`src/rtl/spi_pkg.sv`:
```
// Shared definitions for the SPI target: default sizes and FSM state encoding.
package spi_pkg;

  localparam int DEF_DATA_W      = 8;
  localparam int DEF_SYNC_STAGES = 2;

  typedef enum logic [1:0] {
    IDLE    = 2'd0,
    LOAD    = 2'd1,
    SHIFT   = 2'd2,
    WAIT_CS = 2'd3
  } state_t;

endpackage

```
`src/rtl/spi_target_sync_if.sv`:
```
// Parallel-side bus of the SPI target: tx word handshake, rx word and status pulses.
interface spi_target_sync_if #(
  parameter int DATA_W = spi_pkg::DEF_DATA_W
);

  logic [DATA_W-1:0] tx_data;
  logic              tx_valid;
  logic              tx_ready;
  logic [DATA_W-1:0] rx_data;
  logic              rx_valid;
  logic              underrun;
  logic              abort;
  logic              busy;

  modport master (
    output tx_data, tx_valid,
    input  tx_ready, rx_data, rx_valid, underrun, abort, busy
  );

  modport slave (
    input  tx_data, tx_valid,
    output tx_ready, rx_data, rx_valid, underrun, abort, busy
  );

endinterface

```
`src/rtl/spi_sync.sv`:
```
// Single-bit multi-flop synchronizer with a selectable reset value.
module spi_sync #(
  parameter int   SYNC_STAGES = spi_pkg::DEF_SYNC_STAGES,
  parameter logic RST_VAL     = 1'b0
) (
  input  logic clk,
  input  logic rst,
  input  logic d,
  output logic q
);

  logic [SYNC_STAGES-1:0] chain;

  // Shift the asynchronous input through the flop chain
  always_ff @(posedge clk) begin
    if (rst) begin
      chain <= {SYNC_STAGES{RST_VAL}};
    end else begin
      chain[0] <= d;
      for (int i = 1; i < SYNC_STAGES; i++) begin
        chain[i] <= chain[i-1];
      end
    end
  end

  assign q = chain[SYNC_STAGES-1];

endmodule

```
`src/rtl/spi_target_sync.sv`:
```
// SPI mode-0 target oversampled by the system clock, with a one-entry tx buffer.
module spi_target_sync
  import spi_pkg::*;
#(
  parameter int DATA_W      = DEF_DATA_W,
  parameter int SYNC_STAGES = DEF_SYNC_STAGES
) (
  input  logic clk,
  input  logic rst,
  input  logic sclk,
  input  logic cs,
  input  logic mosi,
  output logic miso,
  output logic miso_oe,
  spi_target_sync_if.slave bus
);

  localparam int                CNT_W    = (DATA_W > 2) ? $clog2(DATA_W) : 1;
  localparam logic [CNT_W-1:0]  LAST_BIT = CNT_W'(DATA_W - 1);
  localparam int                WAIT_W   = $clog2(SYNC_STAGES + 1);
  localparam logic [WAIT_W-1:0] FLUSHED  = WAIT_W'(SYNC_STAGES);

  state_t              state;
  logic                sclk_s, cs_s, mosi_s, sclk_q;
  logic                rise, fall;
  logic [DATA_W-1:0]   tx_sr, tx_buf, next_word, rx_next;
  logic [DATA_W-2:0]   rx_sr;
  logic                tx_full, tx_write;
  logic [CNT_W-1:0]    bit_cnt;
  logic [WAIT_W-1:0]   wait_cnt;
  logic                reload_pend, under_pend;
  logic                oe_r, rx_valid_r, underrun_r, abort_r;
  logic [DATA_W-1:0]   rx_data_r;

  spi_sync #(.SYNC_STAGES(SYNC_STAGES), .RST_VAL(1'b0)) u_sync_sclk (
    .clk(clk), .rst(rst), .d(sclk), .q(sclk_s));
  spi_sync #(.SYNC_STAGES(SYNC_STAGES), .RST_VAL(1'b1)) u_sync_cs (
    .clk(clk), .rst(rst), .d(cs), .q(cs_s));
  spi_sync #(.SYNC_STAGES(SYNC_STAGES), .RST_VAL(1'b0)) u_sync_mosi (
    .clk(clk), .rst(rst), .d(mosi), .q(mosi_s));

  assign rise      = sclk_s & ~sclk_q;
  assign fall      = ~sclk_s & sclk_q;
  assign tx_write  = bus.tx_valid & ~tx_full;
  // An empty buffer loads zeros so the master reads a clean all-zero word
  assign next_word = tx_full ? tx_buf : '0;
  assign rx_next   = {rx_sr, mosi_s};

  assign miso         = tx_sr[DATA_W-1];
  assign miso_oe      = oe_r;
  assign bus.tx_ready = ~tx_full;
  assign bus.rx_data  = rx_data_r;
  assign bus.rx_valid = rx_valid_r;
  assign bus.underrun = underrun_r;
  assign bus.abort    = abort_r;
  assign bus.busy     = (state != IDLE);

  // Control FSM, tx buffer and shift registers
  always_ff @(posedge clk) begin
    if (rst) begin
      state       <= WAIT_CS;
      wait_cnt    <= '0;
      sclk_q      <= 1'b0;
      tx_sr       <= '0;
      tx_full     <= 1'b0;
      bit_cnt     <= '0;
      reload_pend <= 1'b0;
      under_pend  <= 1'b0;
      oe_r        <= 1'b0;
      rx_data_r   <= '0;
      rx_valid_r  <= 1'b0;
      underrun_r  <= 1'b0;
      abort_r     <= 1'b0;
    end else begin
      sclk_q     <= sclk_s;
      rx_valid_r <= 1'b0;
      underrun_r <= 1'b0;
      abort_r    <= 1'b0;
      if (tx_write) begin
        tx_buf  <= bus.tx_data;
        tx_full <= 1'b1;
      end
      case (state)
        // Let the cs synchronizer flush its reset value before trusting it,
        // so a frame already running at reset is never picked up halfway
        WAIT_CS: begin
          if (wait_cnt != FLUSHED) begin
            wait_cnt <= wait_cnt + 1'b1;
          end else if (cs_s) begin
            state <= IDLE;
          end
        end
        IDLE: begin
          if (!cs_s) begin
            state <= LOAD;
          end
        end
        LOAD: begin
          tx_sr   <= next_word;
          oe_r    <= 1'b1;
          bit_cnt <= '0;
          state   <= SHIFT;
          if (tx_full) begin
            tx_full <= 1'b0;
          end else begin
            underrun_r <= 1'b1;
          end
        end
        SHIFT: begin
          if (cs_s) begin
            if (bit_cnt != '0) begin
              abort_r <= 1'b1;
            end
            state       <= IDLE;
            tx_sr       <= '0;
            oe_r        <= 1'b0;
            bit_cnt     <= '0;
            reload_pend <= 1'b0;
            under_pend  <= 1'b0;
          end else if (rise) begin
            rx_sr <= rx_next[DATA_W-2:0];
            // A boundary reload from an empty buffer only counts once the
            // master actually clocks the next frame
            if (under_pend) begin
              underrun_r <= 1'b1;
              under_pend <= 1'b0;
            end
            if (bit_cnt == LAST_BIT) begin
              bit_cnt     <= '0;
              rx_data_r   <= rx_next;
              rx_valid_r  <= 1'b1;
              reload_pend <= 1'b1;
            end else begin
              bit_cnt <= bit_cnt + 1'b1;
            end
          end else if (fall) begin
            if (reload_pend) begin
              reload_pend <= 1'b0;
              tx_sr       <= next_word;
              if (tx_full) begin
                tx_full <= 1'b0;
              end else begin
                under_pend <= 1'b1;
              end
            end else begin
              tx_sr <= {tx_sr[DATA_W-2:0], 1'b0};
            end
          end
        end
        default: state <= WAIT_CS;
      endcase
    end
  end

endmodule

```
`src/flat_wrapper.sv`:
```
// flat-port wrapper written by rule: the top's interface ports become plain ports
module spi_target_sync_flat import spi_pkg::*;
#(
  parameter int DATA_W      = DEF_DATA_W,
  parameter int SYNC_STAGES = DEF_SYNC_STAGES
)
  (clk, rst, sclk, cs, mosi, miso, miso_oe, bus_tx_data, bus_tx_valid, bus_tx_ready, bus_rx_data, bus_rx_valid, bus_underrun, bus_abort, bus_busy);
  spi_target_sync_if #(.DATA_W(DATA_W)) bus_i ();
  input  logic clk;
  input  logic rst;
  input  logic sclk;
  input  logic cs;
  input  logic mosi;
  output logic miso;
  output logic miso_oe;
  input wire logic [$bits(bus_i.tx_data)-1:0] bus_tx_data;
  input wire logic [$bits(bus_i.tx_valid)-1:0] bus_tx_valid;
  output wire logic [$bits(bus_i.tx_ready)-1:0] bus_tx_ready;
  output wire logic [$bits(bus_i.rx_data)-1:0] bus_rx_data;
  output wire logic [$bits(bus_i.rx_valid)-1:0] bus_rx_valid;
  output wire logic [$bits(bus_i.underrun)-1:0] bus_underrun;
  output wire logic [$bits(bus_i.abort)-1:0] bus_abort;
  output wire logic [$bits(bus_i.busy)-1:0] bus_busy;
  assign bus_i.tx_data = bus_tx_data;
  assign bus_i.tx_valid = bus_tx_valid;
  assign bus_tx_ready = bus_i.tx_ready;
  assign bus_rx_data = bus_i.rx_data;
  assign bus_rx_valid = bus_i.rx_valid;
  assign bus_underrun = bus_i.underrun;
  assign bus_abort = bus_i.abort;
  assign bus_busy = bus_i.busy;
  spi_target_sync #(.DATA_W(DATA_W), .SYNC_STAGES(SYNC_STAGES)) u_core (.clk(clk), .rst(rst), .sclk(sclk), .cs(cs), .mosi(mosi), .miso(miso), .miso_oe(miso_oe), .bus(bus_i));
endmodule
```
`config.mk`:
```
export PLATFORM = ihp-sg13g2
export DESIGN_NAME = spi_target_sync_flat
export DESIGN_NICKNAME = d
export VERILOG_FILES = /design/src/rtl/spi_pkg.sv /design/src/rtl/spi_target_sync_if.sv /design/src/rtl/spi_sync.sv /design/src/rtl/spi_target_sync.sv /design/src/flat_wrapper.sv
export SDC_FILE = /design/constraint.sdc
export NUM_CORES = 1
export LEC_CHECK = 0
export BUFFER_PORTS_ARGS = -buffer_cell sg13g2_buf_4
export CORE_MARGIN = 24
export CORE_UTILIZATION = 45
export CTS_CLUSTER_SIZE = 6
export DETAILED_ROUTE_END_ITERATION = 8
export GPL_ROUTABILITY_DRIVEN = 0
export MAX_ROUTING_LAYER = Metal4
export PLACE_DENSITY_LB_ADDON = 0.1
export SETUP_SLACK_MARGIN = 0.05
export SLEW_MARGIN = 40
export SYNTH_ARGS = -nofsm -noshare
export SYNTH_HDL_FRONTEND = slang
export SYNTH_SLANG_ARGS = --single-unit
```
`constraint.sdc`:
```
create_clock -name clk -period 1.43 [get_ports clk]
set_input_delay 0.0715 -clock clk [delete_from_list [all_inputs] [get_ports clk]]
set_output_delay 0.0715 -clock clk [all_outputs]
set_load 0.02 [all_outputs]
```
---- Word-level counts from Yosys, hierarchy flattened ----
Cells that the tools add are included.
W data, S select, Z words.
operators by class
  add/subtract/negate cells ............... 2
  eq/ne operators ......................... 13
  multiplexer cells ....................... 39
  bitwise operators ....................... 10
  reductions and logical operators ........ 18
operator list
  kind                   number
  $mux W8                5
  $mux W1                22
  $pmux W8 S2            1
  $reduce_and A4 Y1      3
  $reduce_and A2 Y1      5
  $mux W3                3
  $ne A3 B2 Y1 const B   3
  $reduce_bool A3 Y1     3
  $ne A2 B2 Y1 const B   4
  $pmux W2 S4            1
  $not A1 Y1             7
  $mux W2                3
  $ne A3 B3 Y1 const B   2
  $pmux W1 S2            3
  $pmux W3 S2            1
  $reduce_and A3 Y1      2
  $eq A2 B2 Y1 const B   2
  $reduce_bool A2 Y1     2
  $reduce_or A4 Y1       1
  $add A3 B1 Y3 const B  1
  $and A1 B1 Y1          3
  $eq A3 B3 Y1 const B   1
  $reduce_or A3 Y1       1
  $add A2 B1 Y2 const B  1
  other kinds (2)        2
storage, ports and cells
  flip-flop bits (word level) ............. 52
  word-level logic and storage cells ...... 100

---- Longest topological paths before layout ----
Gate-level depths: netlist (run 1).
  word-level depth ........................ 9
  gate-level depth with buffers ........... 7
  mapped depth without buffers ............ 4

---- Cells and area by module ----
A second synthesis (run 1) with hierarchy kept.
unflattened totals
  cells, all modules ...................... 211
  area, all modules ....................... 4198.5 um^2
by module, submodules not included
  module           times used  cells an instance  area each (um^2)  sequential area each (um^2)
  spi_target_sync  1           196                3828.3            2253.5
  spi_sync         3           5                  123.4             98.0

---- Worst setup path before layout (run 1) ----
Ideal clock, no wire load.
  path type ............................... register to register
  from .................................... register u_core.state[1]
  to ...................................... register u_core.rx_sr[1]
  setup time .............................. 122 ps
  data arrival time ....................... 893 ps
  path slack .............................. 416 ps
  stages on the path, launching flop included .. 7
  period minus slack after synthesis ...... 1014 ps
  cells stage by stage .................... dfrbpq_1 buf_16 nand2b_2 nor3_2 and2_1 buf_2 mux2_1
on the way
  cells in the longest elaborated chain, start to end .. 2
RTL lines
  what                         RTL line                source
  start, declared              spi_target_sync.sv:23   state_t state;
  start signal, assigned       spi_target_sync.sv:61   state <= WAIT_CS;
  start signal, assigned       spi_target_sync.sv:90   state <= IDLE;
  start signal, assigned       spi_target_sync.sv:95   state <= LOAD;
  $eq A2 B2 Y1                 spi_target_sync.sv:83   case (state)
  $reduce_and A4 Y1 (no line)  n/a
  end signal, assigned         spi_target_sync.sv:121  rx_sr <= rx_next[DATA_W-2:0];
  end, declared                spi_target_sync.sv:27   logic [DATA_W-2:0] rx_sr;
Every way passes these cells.
A chain may end at the register's enable or synchronous reset.

---- Worst setup path after layout (run 1) ----
  from .................................... register u_core.state[0]
  to ...................................... register u_core.rx_sr[2]
Same word-level chain as after synthesis.

==> results of run 1 <==
## what timing repair did
item	4_1_cts	5_1_grt
hold buffers	2	3
hold endpoints to repair	2	3
gates resized for setup	0	0
## flip-flops by register name, summed over array words and instances (netlist names)
register	cells
u_core.u_sync_cs.chain	2
u_core.tx_buf	8
u_core.sclk_q	1
u_core.bus.abort	1
u_core.bit_cnt	3
u_core.reload_pend	1
u_core.u_sync_mosi.chain	2
u_core.miso_oe	1
u_core.state	2
u_core.u_sync_sclk.chain	2
u_core.rx_sr	7
u_core.tx_full	1
u_core.bus.underrun	1
u_core.bus.rx_valid	1
u_core.under_pend	1
u_core.wait_cnt	2
u_core.tx_sr	8
u_core.bus.rx_data	8
## through the flow
step	std cells	util (%)
floorplan	256	-
global placement	287	56.3
CTS	302	58.4
global route	305	58.9
finish	305	58.9
detailed placement	287	56.3
## worst max-delay path by stage
stage,to,slack [ns]
finish,u_core.rx_sr[2],0.24
global route,u_core.rx_sr[2],0.15
CTS,u_core.rx_sr[2],0.24
detailed placement,u_core.rx_sr[2],0.25
global placement,u_core.rx_sr[2],0.28
floorplan,u_core.rx_sr[1],0.42
## layout make-up
cell class / count / area [µm²]
Inverter: 7 / 38.1
Clock inverter: 4 / 21.8
Timing Repair Buffer: 46 / 584
Sequential cell: 52 / 2550
Fill cell: 467 / 3580
Multi-Input combinational cell: 135 / 1430
Clock buffer: 9 / 131
Tie cell: 52 / 377
## placed cells by master, fill, tap and decap left out, drive strengths merged, types with 8 or more instances in the layout
cell and count:
nor3 9, nand2 19, nor2b 9, buf 50, inv 11, o21ai 12
dfrbpq 52, mux2 16, a22oi 8, a21oi 25, tiehi 52
## cells by family after synthesis
family	after synthesis	synth area share, %
XOR/XNOR	2	0.698
flip-flops	52	61.2
AO/OA/AOI/OAI	47	11.0
AND/OR/NAND/NOR	70	15.8
buffers and inverters	17	4.19
other	1	0.174
multiplexers	16	6.98
## metal layers
layer	track usage [%]	vias to the layer above	routed length (µm)
Metal2	11.5	655	3670
Metal5	-	-	0
Metal1	-	899	-
Metal4	0	0	70
Metal3	6.98	14	2750
## report_power, final
part	internal (mW)	switching, mW
sequential	2.26	0.102
clock	0.240	0.306
combinational	0.249	0.326
total	2.75	0.734
==> run summary, run 1 <==
Status -> complete, no violations
Placed instance area -> 4900 µm²
Final period util -> 83.4%
Clk Latency, worst-skew pair -> 0.24 ns
Syn Inst Count -> 205
YS warnings -> 1
Final setup viols -> 0
Drt wl/cell -> 21.3 µm
Beginning of the worst hold path -> bus_tx_data[5]
Clk sink count -> 52
Syn_area_per_cell -> 20.3 µm²
Via-to-Cell Ratio -> 5.14
Worst Tran Pin Value -> 0.395 ns
Hold WS -> 0.0236 ns
Max Freq -> 0.839 GHz
Peak VDD IR -> 8980 µV
Setup CP Type -> register to register
Endpoint class of the critical path -> register
Crit path from -> u_core.state[0]
DRT antenna net count -> 0
Seq/Total Area, Yosys -> 61.2%
Die area -> 20800 µm²
Num rows -> 24
Total vias in the final route -> 1568
GRT Total Usage -> 6.22%
Reg2reg path depth -> 4
Nets -> 317
Skew final -> 0.00523 ns
Netlist cell types -> 30
Core area -> 8710 µm²
Top_reg_cell synth -> dfrbpq_1
Pins over their fanout limit -> 0
Max Cap Violations -> 0
PD cells -> 680 nW/µm²
Area Growth Syn to Fin -> 23.3%
Post-CTS Setup Bufs -> 0
CTS tree -> built
Sum of negative setup slack -> 0 ns
Slowest stage delay, CP -> 0.26 ns
# H-tree levels -> 3
Post-synth top area share -> 61.2%
Largest area contributor in the netlist -> dfrbpq_1
Cts bufs inserted -> 9
Count of final hold-check violations -> 0
Clock transition at the registers of the reported paths -> 0.05 ns
Worst setup margin -> 0.237 ns
Die Ht -> 144 µm
Dpl hpwl -> 5.01 mm
R2R Path Start -> u_core.state[0]
Hold Crit Depth -> 2
RSZ-0062 raised after global routing -> false
Post-Syn Area -> 4160 µm²
Vias in the first global route -> 1653
Critical-path top delay cell -> and2_1
Crit start category -> register
Leak pwr -> 249 nW
Synth top area cells -> dfrbpq_1 (61%), mux2_1 (7.0%), a21oi_1 (5.2%)
Commonest cells post-synth -> dfrbpq_1 (52), a21oi_1 (24), nand2_1 (19)
# DRC -> 0
Post-Route WL -> 6.49 mm
First-pass GRT wire length -> 10.5 mm
Congestion Overflow GR -> 0
CP cell instances -> nand2b_2, nor3_2, and2_1, mux2_1
Slew HR -> 84.3%
Hold Path End -> u_core.tx_buf[5]
Well Taps -> 0
WP data arrival -> 1.31 ns
Initial Utilization -> 47.8%
R2r setup slk -> 0.24 ns
Total power -> 3.49 mW
Worst Hold Class -> primary input to register
DRT iter0 DRCs -> 104
Cell depth of the worst setup path -> 4
CP delay by family, top -> simple AND/OR/NAND/NOR gates
Worst EP required -> 1.55 ns
Initial antenna violation count -> 0
Num ports -> 29
Largest net degree at the start of global routing -> 9
IO Port Bufs -> 28
Reg2reg end -> u_core.rx_sr[2]
Dpl ws -> 0.248 ns
Final instance area -> 5130 µm²
CP Buf/Inv Count -> 0
CP max FO -> 8
Share of cells above drive strength 1 -> 15.1%
Final min period -> 1.19 ns
Longest Clk Path Bufs -> 2
Root Buffer -> buf_4
Ant diodes -> 0
Max-slew violation count -> 0
Die width -> 144 µm
First drt pass iteration count -> 4
Top-count cell post-synth -> dfrbpq_1
Post-synthesis register bit count -> 52
Note: power is estimated with default switching activity, not from simulation.
==> inputs of run 2 (changes only) <==
- clock period: 1.43 -> 1.2 ns (I/O delays scaled with it)
==> run summary, run 2 (same netlist as run 1, synthesis figures left out) <==
DRT iter0 DRCs -> 93
First-pass GRT wire length -> 10.3 mm
Clock transition at the registers of the reported paths -> 0.05 ns
Clock Power Share -> 15.6%
R2r setup slk -> 0.13 ns
Share of cells above drive strength 1 -> 16.7%
Worst Hold Class -> primary input to register
First drt pass iteration count -> 4
Net Sw Power -> 894 µW
Clk Latency, worst-skew pair -> 0.24 ns
Hold Crit Depth -> 3
Num ports -> 29
Max Freq -> 0.933 GHz
Clk sink count -> 52
CTS tree -> built
Endpoint class of the critical path -> register
Max-slew violation count -> 0
Sw Share -> 21.2%
Final min period -> 1.07 ns
Slew HR -> 90.6%
Vias in the first global route -> 1699
Num rows -> 24
Comb pwr share -> 17.6%
Hold Path End -> u_core.tx_full
Seq pwr share -> 66.8%
Worst EP required -> 1.31 ns
Max Cap Violations -> 0
Root Buffer -> buf_4
Setup CP Type -> register to register
WL Metal4 -> 99 µm
R2R Path Start -> u_core.u_sync_cs.chain[1]
Largest net degree at the start of global routing -> 9
Initial antenna violation count -> 0
Critical-path top delay cell -> dfrbpq_1
Leak pwr -> 238 nW
Worst Tran Pin Value -> 0.237 ns
Metal2 wire length -> 3.62 mm
Well Taps -> 0
IO Port Bufs -> 28
Initial Utilization -> 47.8%
Die width -> 144 µm
Via-to-Cell Ratio -> 5.19
Reg2reg path depth -> 6
Ant diodes -> 0
Final period util -> 89.3%
WP data arrival -> 1.18 ns
Core area -> 8710 µm²
Area occupied by multi-input gates -> 1440 µm²
Reg2reg end -> u_core.tx_sr[5]
Register area -> 2550 µm²
Filler Cell Count -> 471
Post-Route WL -> 6.52 mm
Crit start category -> register
Count of final hold-check violations -> 0
Die Ht -> 144 µm
Longest Clk Path Bufs -> 2
Pins over their fanout limit -> 0
DR top layer -> Metal4
CP cell instances -> buf_2, nand2b_1, a21oi_2, buf_2, a22oi_1, a21oi_1
PD cells -> 794 nW/µm²
Area Growth Syn to Fin -> 27.6%
Dpl hpwl -> 4.80 mm
GRT Total Usage -> 6.11%
Power Internal -> 3.32 mW
Slowest stage delay, CP -> 0.23 ns
Cts bufs inserted -> 9
Beginning of the worst hold path -> bus_tx_valid
# H-tree levels -> 3
Nets -> 330
Sum of negative setup slack -> 0 ns
CP most frequent cell -> buf_2
Commonest non-fill, non-tap cell in the layout -> tiehi
CP max FO -> 7
Peak VDD IR -> 8350 µV
Drt wl/cell -> 20.5 µm
Commonest cells after routing, fill and taps aside -> tiehi (52), dfrbpq_1 (51), buf_4 (38), a21oi_1 (24), nand2_1 (19)
Fin util -> 61.0%
Final setup viols -> 0
Metal3 Routed Length -> 2.79 mm
Skew final -> 0.00563 ns
# DRC -> 0
Status -> complete, no violations
DRT antenna net count -> 0
Total vias in the final route -> 1650
Die area -> 20800 µm²
Congestion Overflow GR -> 0
RSZ-0062 raised after global routing -> false
## run 2: cell type report
| cell class | instances | share of cell area (%) |
|---|---|---|
| Tie cell | 52 | 7.10 |
| Clock inverter | 4 | 0.410 |
| Sequential cell | 52 | 48.0 |
| Multi-Input combinational cell | 135 | 27.1 |
| Inverter | 7 | 0.717 |
| Timing Repair Buffer | 59 | 14.2 |
| Clock buffer | 9 | 2.46 |
## run 2: how the worst max path moves through the flow
stage                      end  slack [ns]                        start
2_1_floorplan  u_core.rx_sr[1]        0.19              u_core.state[1]
6_report       u_core.tx_sr[5]        0.13    u_core.u_sync_cs.chain[1]
3_3_place_gp   u_core.tx_sr[0]        0.06              u_core.state[0]
4_1_cts        u_core.tx_sr[5]        0.09              u_core.state[0]
3_5_place_dp   u_core.tx_sr[0]        0.05              u_core.state[0]
5_1_grt        u_core.tx_sr[0]        0.06  u_core.u_sync_sclk.chain[1]
## run 2: timing repair
| action | 4_1_cts | 5_1_grt |
|---|---|---|
| endpoints found under the setup margin | 1 | 25 |
| pin swaps | 0 | 2 |
| hold buffers | 7 | 5 |
| endpoints found under the hold margin | 8 | 5 |
| setup buffers | 0 | 3 |
| resized for setup | 1 | 5 |
## run 2: worst max-delay path, delay by kind of cell (launching register included)
family | cells | cell delay [ns]
buffers and inverters | 2 | 0.28
flip-flops | 1 | 0.23
AND/OR/NAND/NOR | 1 | 0.11
AO/OA/AOI/OAI | 3 | 0.31
## run 2: per-layer routing
metal   up-vias  global-route usage, %
Metal1      925                      -
Metal2      706                   11.0
Metal3       19                   7.08
Metal4        0                      0
Metal5        -                      -
## run 2: power groups by stage
stage	Clock, mW	Combinational [mW]	Sequential, mW
global route	0.748	0.829	2.84
detailed placement	0	0.674	2.85
CTS	0.683	0.699	2.81
floorplan	0	0.545	2.84
finish	0.658	0.744	2.82
global placement	0	0.667	2.84
## run 2: metrics by stage
| stage | worst slack [ns] | power (mW) | instances | hold slack, ns | area, µm² |
|---|---|---|---|---|---|
| after floorplan | 0.186 | 3.38 | 256 | 0.150 | 4530 |
| after global placement | 0.0574 | 3.51 | 290 | 0.213 | 4930 |
| after detailed placement | 0.0547 | 3.52 | 290 | 0.214 | 4930 |
| after CTS | 0.0852 | 4.20 | 310 | 0.00141 | 5200 |
| after global routing | 0.0617 | 4.41 | 318 | 0.0279 | 5310 |
| final | 0.128 | 4.22 | 318 | 0.0461 | 5310 |
==> inputs of run 3 (changes only) <==
- ABC_AREA: default -> 1
==> run summary, run 3 <==
Slowest stage delay, CP -> 0.36 ns
Placed instance area -> 5170 µm²
Clk sink count -> 52
Well Taps -> 0
Comb pwr share -> 20.9%
WP data arrival -> 1.15 ns
IO Port Bufs -> 28
First-pass GRT wire length -> 11.4 mm
Commonest cells after routing, fill and taps aside -> nand2_1 (70), tiehi (52), dfrbpq_1 (50), buf_4 (39), inv_1 (28)
Reg2reg path depth -> 8
Netlist cell types -> 22
First drt pass iteration count -> 4
Commonest non-fill, non-tap cell in the layout -> nand2_1
Area occupied by multi-input gates -> 1570 µm²
CTS tree -> built
Max-slew violation count -> 0
Final instance area -> 5480 µm²
Leak pwr -> 264 nW
Cts bufs inserted -> 9
Max Freq -> 0.958 GHz
# H-tree levels -> 3
Die Ht -> 147 µm
Final period util -> 87.0%
YS warnings -> 1
Commonest cells post-synth -> nand2_1 (70), dfrbpq_1 (52), nor2_1 (27)
Die width -> 147 µm
Initial antenna violation count -> 0
RSZ-0062 raised after global routing -> false
Sw Share -> 22.8%
R2r setup slk -> 0.16 ns
Beginning of the worst hold path -> bus_tx_data[5]
Num ports -> 29
Congestion Overflow GR -> 0
Synth top area cells -> dfrbpq_1 (58%), nand2_1 (12%), nand3_1 (5.0%)
Metal2 Track Usage GR -> 11.2%
Top-count cell post-synth -> nand2_1
Slew HR -> 92.7%
CP delay by family, top -> buffers and inverters
Total vias in the final route -> 1872
PD cells -> 817 nW/µm²
Clk Latency, worst-skew pair -> 0.23 ns
Post-Route WL -> 6.93 mm
Syn Inst Count -> 270
Nets -> 389
Setup CP Type -> primary input to register
GRT Total Usage -> 6.46%
Die area -> 21500 µm²
Worst EP required -> 1.30 ns
Endpoint class of the critical path -> register
CP most frequent cell -> buf_1
Power Internal -> 3.45 mW
Longest Clk Path Bufs -> 2
Post-synthesis register bit count -> 52
Dpl hpwl -> 5.42 mm
R2R Path Start -> u_core.state[1]
Crit path from -> rst
Critical-path top delay cell -> dlygate4sd3_1
Largest area contributor in the netlist -> dfrbpq_1
Crit start category -> primary input
Worst Tran Pin Value -> 0.183 ns
Count of final hold-check violations -> 0
Reg2reg end -> u_core.tx_sr[4]
Metal3 usage in global routing -> 7.76%
Via-to-Cell Ratio -> 4.97
GR Util Metal4 -> 0%
Hold Crit Depth -> 2
Pins over their fanout limit -> 0
Dpl ws -> 0.108 ns
CP max FO -> 8
Post-Syn Area -> 4370 µm²
# DRC -> 0
Busiest grt layer -> Metal2
Filler Cell Count -> 515
Seq/Total Area, Yosys -> 58.3%
Ant diodes -> 0
Vias in the first global route -> 1933
Initial Utilization -> 47.0%
Net Sw Power -> 1.02 mW
Top_reg_cell synth -> dfrbpq_1
DRT iter0 DRCs -> 103
Max Cap Violations -> 0
DRT antenna net count -> 0
Post-synth top area share -> 58.3%
Core area -> 9300 µm²
Post-Layout Cell Count -> 377
Worst Hold Class -> primary input to register
Num rows -> 25
Seq pwr share -> 64.7%
CP Buf/Inv Count -> 5
Status -> complete, no violations
Root Buffer -> buf_4
Skew final -> 0.00393 ns
Placed insts -> 355
Hold Path End -> u_core.tx_buf[5]
Clock transition at the registers of the reported paths -> 0.05 ns
Clock Power Share -> 14.4%
Final setup viols -> 0
Register area -> 2550 µm²
Peak VDD IR -> 5670 µV
Sum of negative setup slack -> 0 ns
Syn_area_per_cell -> 16.2 µm²
Area Growth Syn to Fin -> 25.4%
Share of cells above drive strength 1 -> 15.1%
Largest net degree at the start of global routing -> 9
Worst setup margin -> 0.156 ns
Final min period -> 1.04 ns
CP cell instances -> dlygate4sd3_1, buf_4, inv_1, buf_1, buf_1, nand2_1, nor2_1
Drt wl/cell -> 18.4 µm
-- run 3: cell types whose count changed in the layout (fill, tap and decap cells not counted), sizes merged, moves of 3 or more --
cell / previous run / this run
nand2: 19 / 75
nor2: 6 / 30
inv: 11 / 30
nand3: 7 / 24
a22oi: 8 / 0
mux2: 16 / 8
o21ai: 12 / 6
nor3: 9 / 4
a21oi: 25 / 21
dlygate4sd3: 12 / 8
and2: 3 / 0
nand2b: 7 / 4
nor4: 3 / 0
or2: 3 / 0
-- run 3: timing repair --
item,in CTS,in global routing
setup buffers,0,1
gates resized for setup,0,5
hold buffers,4,4
endpoints found under the setup margin,0,28
hold endpoints to repair,5,4
-- run 3: stage by stage --
stage / total power [mW] / hold WS (ns) / util, %
after floorplan: 3.58 / 0.150 / -
after global placement: 3.80 / 0.211 / 55.6
after detailed placement: 3.83 / 0.209 / 55.6
after CTS: 4.49 / 0.00556 / 57.9
after global routing: 4.72 / 0.00321 / 58.9
final: 4.47 / 0.0188 / 58.9
-- run 3: how the worst max path moves through the flow --
stage,cells after the start,slack (ns),end
floorplan,9,0.28,u_core.tx_sr[5]
global placement,7,0.14,u_core.bus.rx_data[2]
detailed placement,7,0.11,u_core.bus.rx_data[2]
CTS,5,0.08,u_core.tx_buf[4]
global route,8,0.06,u_core.tx_sr[4]
finish,7,0.16,u_core.tx_sr[1]
-- run 3: logic make-up (layout without fill, tap and decap cells) --
| group | Yosys count | after routing | synth area share [%] |
|---|---|---|---|
| buffers and inverters | 36 | 92 | 5.73 |
| flip-flops | 52 | 52 | 58.3 |
| other | 1 | 52 | 0.166 |
| AO/OA/AOI/OAI | 27 | 27 | 5.61 |
| multiplexers | 8 | 8 | 3.32 |
| AND/OR/NAND/NOR | 146 | 146 | 26.8 |
-- run 3: power groups by stage --
stage / Sequential, mW / Combinational, mW / Clock (mW)
2_1_floorplan: 2.90 / 0.679 / 0
6_report: 2.90 / 0.936 / 0.643
5_1_grt: 2.92 / 1.05 / 0.751
3_5_place_dp: 2.93 / 0.908 / 0
3_3_place_gp: 2.92 / 0.882 / 0
4_1_cts: 2.89 / 0.920 / 0.675
-- run 3: cell type report --
class / instances / share of cell area, %
timing repair buffer: 53 / 12.5
sequential: 52 / 46.6
multi-input combinational: 181 / 28.6
clock inverter: 4 / 0.397
inverter: 26 / 2.72
tie: 52 / 6.89
clock buffer: 9 / 2.38
-- run 3: layer usage --
metal   vias up  wire [µm]  part of all wire, %
Metal4        0         91                  1.3
Metal5        -          0                    0
Metal3       21       3190                   46
Metal2      793       3650                   53
Metal1     1058          -                    -
-- run 3: worst register-to-register path, stage delays in order, from the launching register on --
cell and delay (ns):
dfrbpq_2 0.23, inv_4 0.04, nor3_1 0.11, buf_2 0.15, buf_2 0.12, nand3_1 0.09
nand2_1 0.06, nor2_1 0.04, nor2_1 0.07
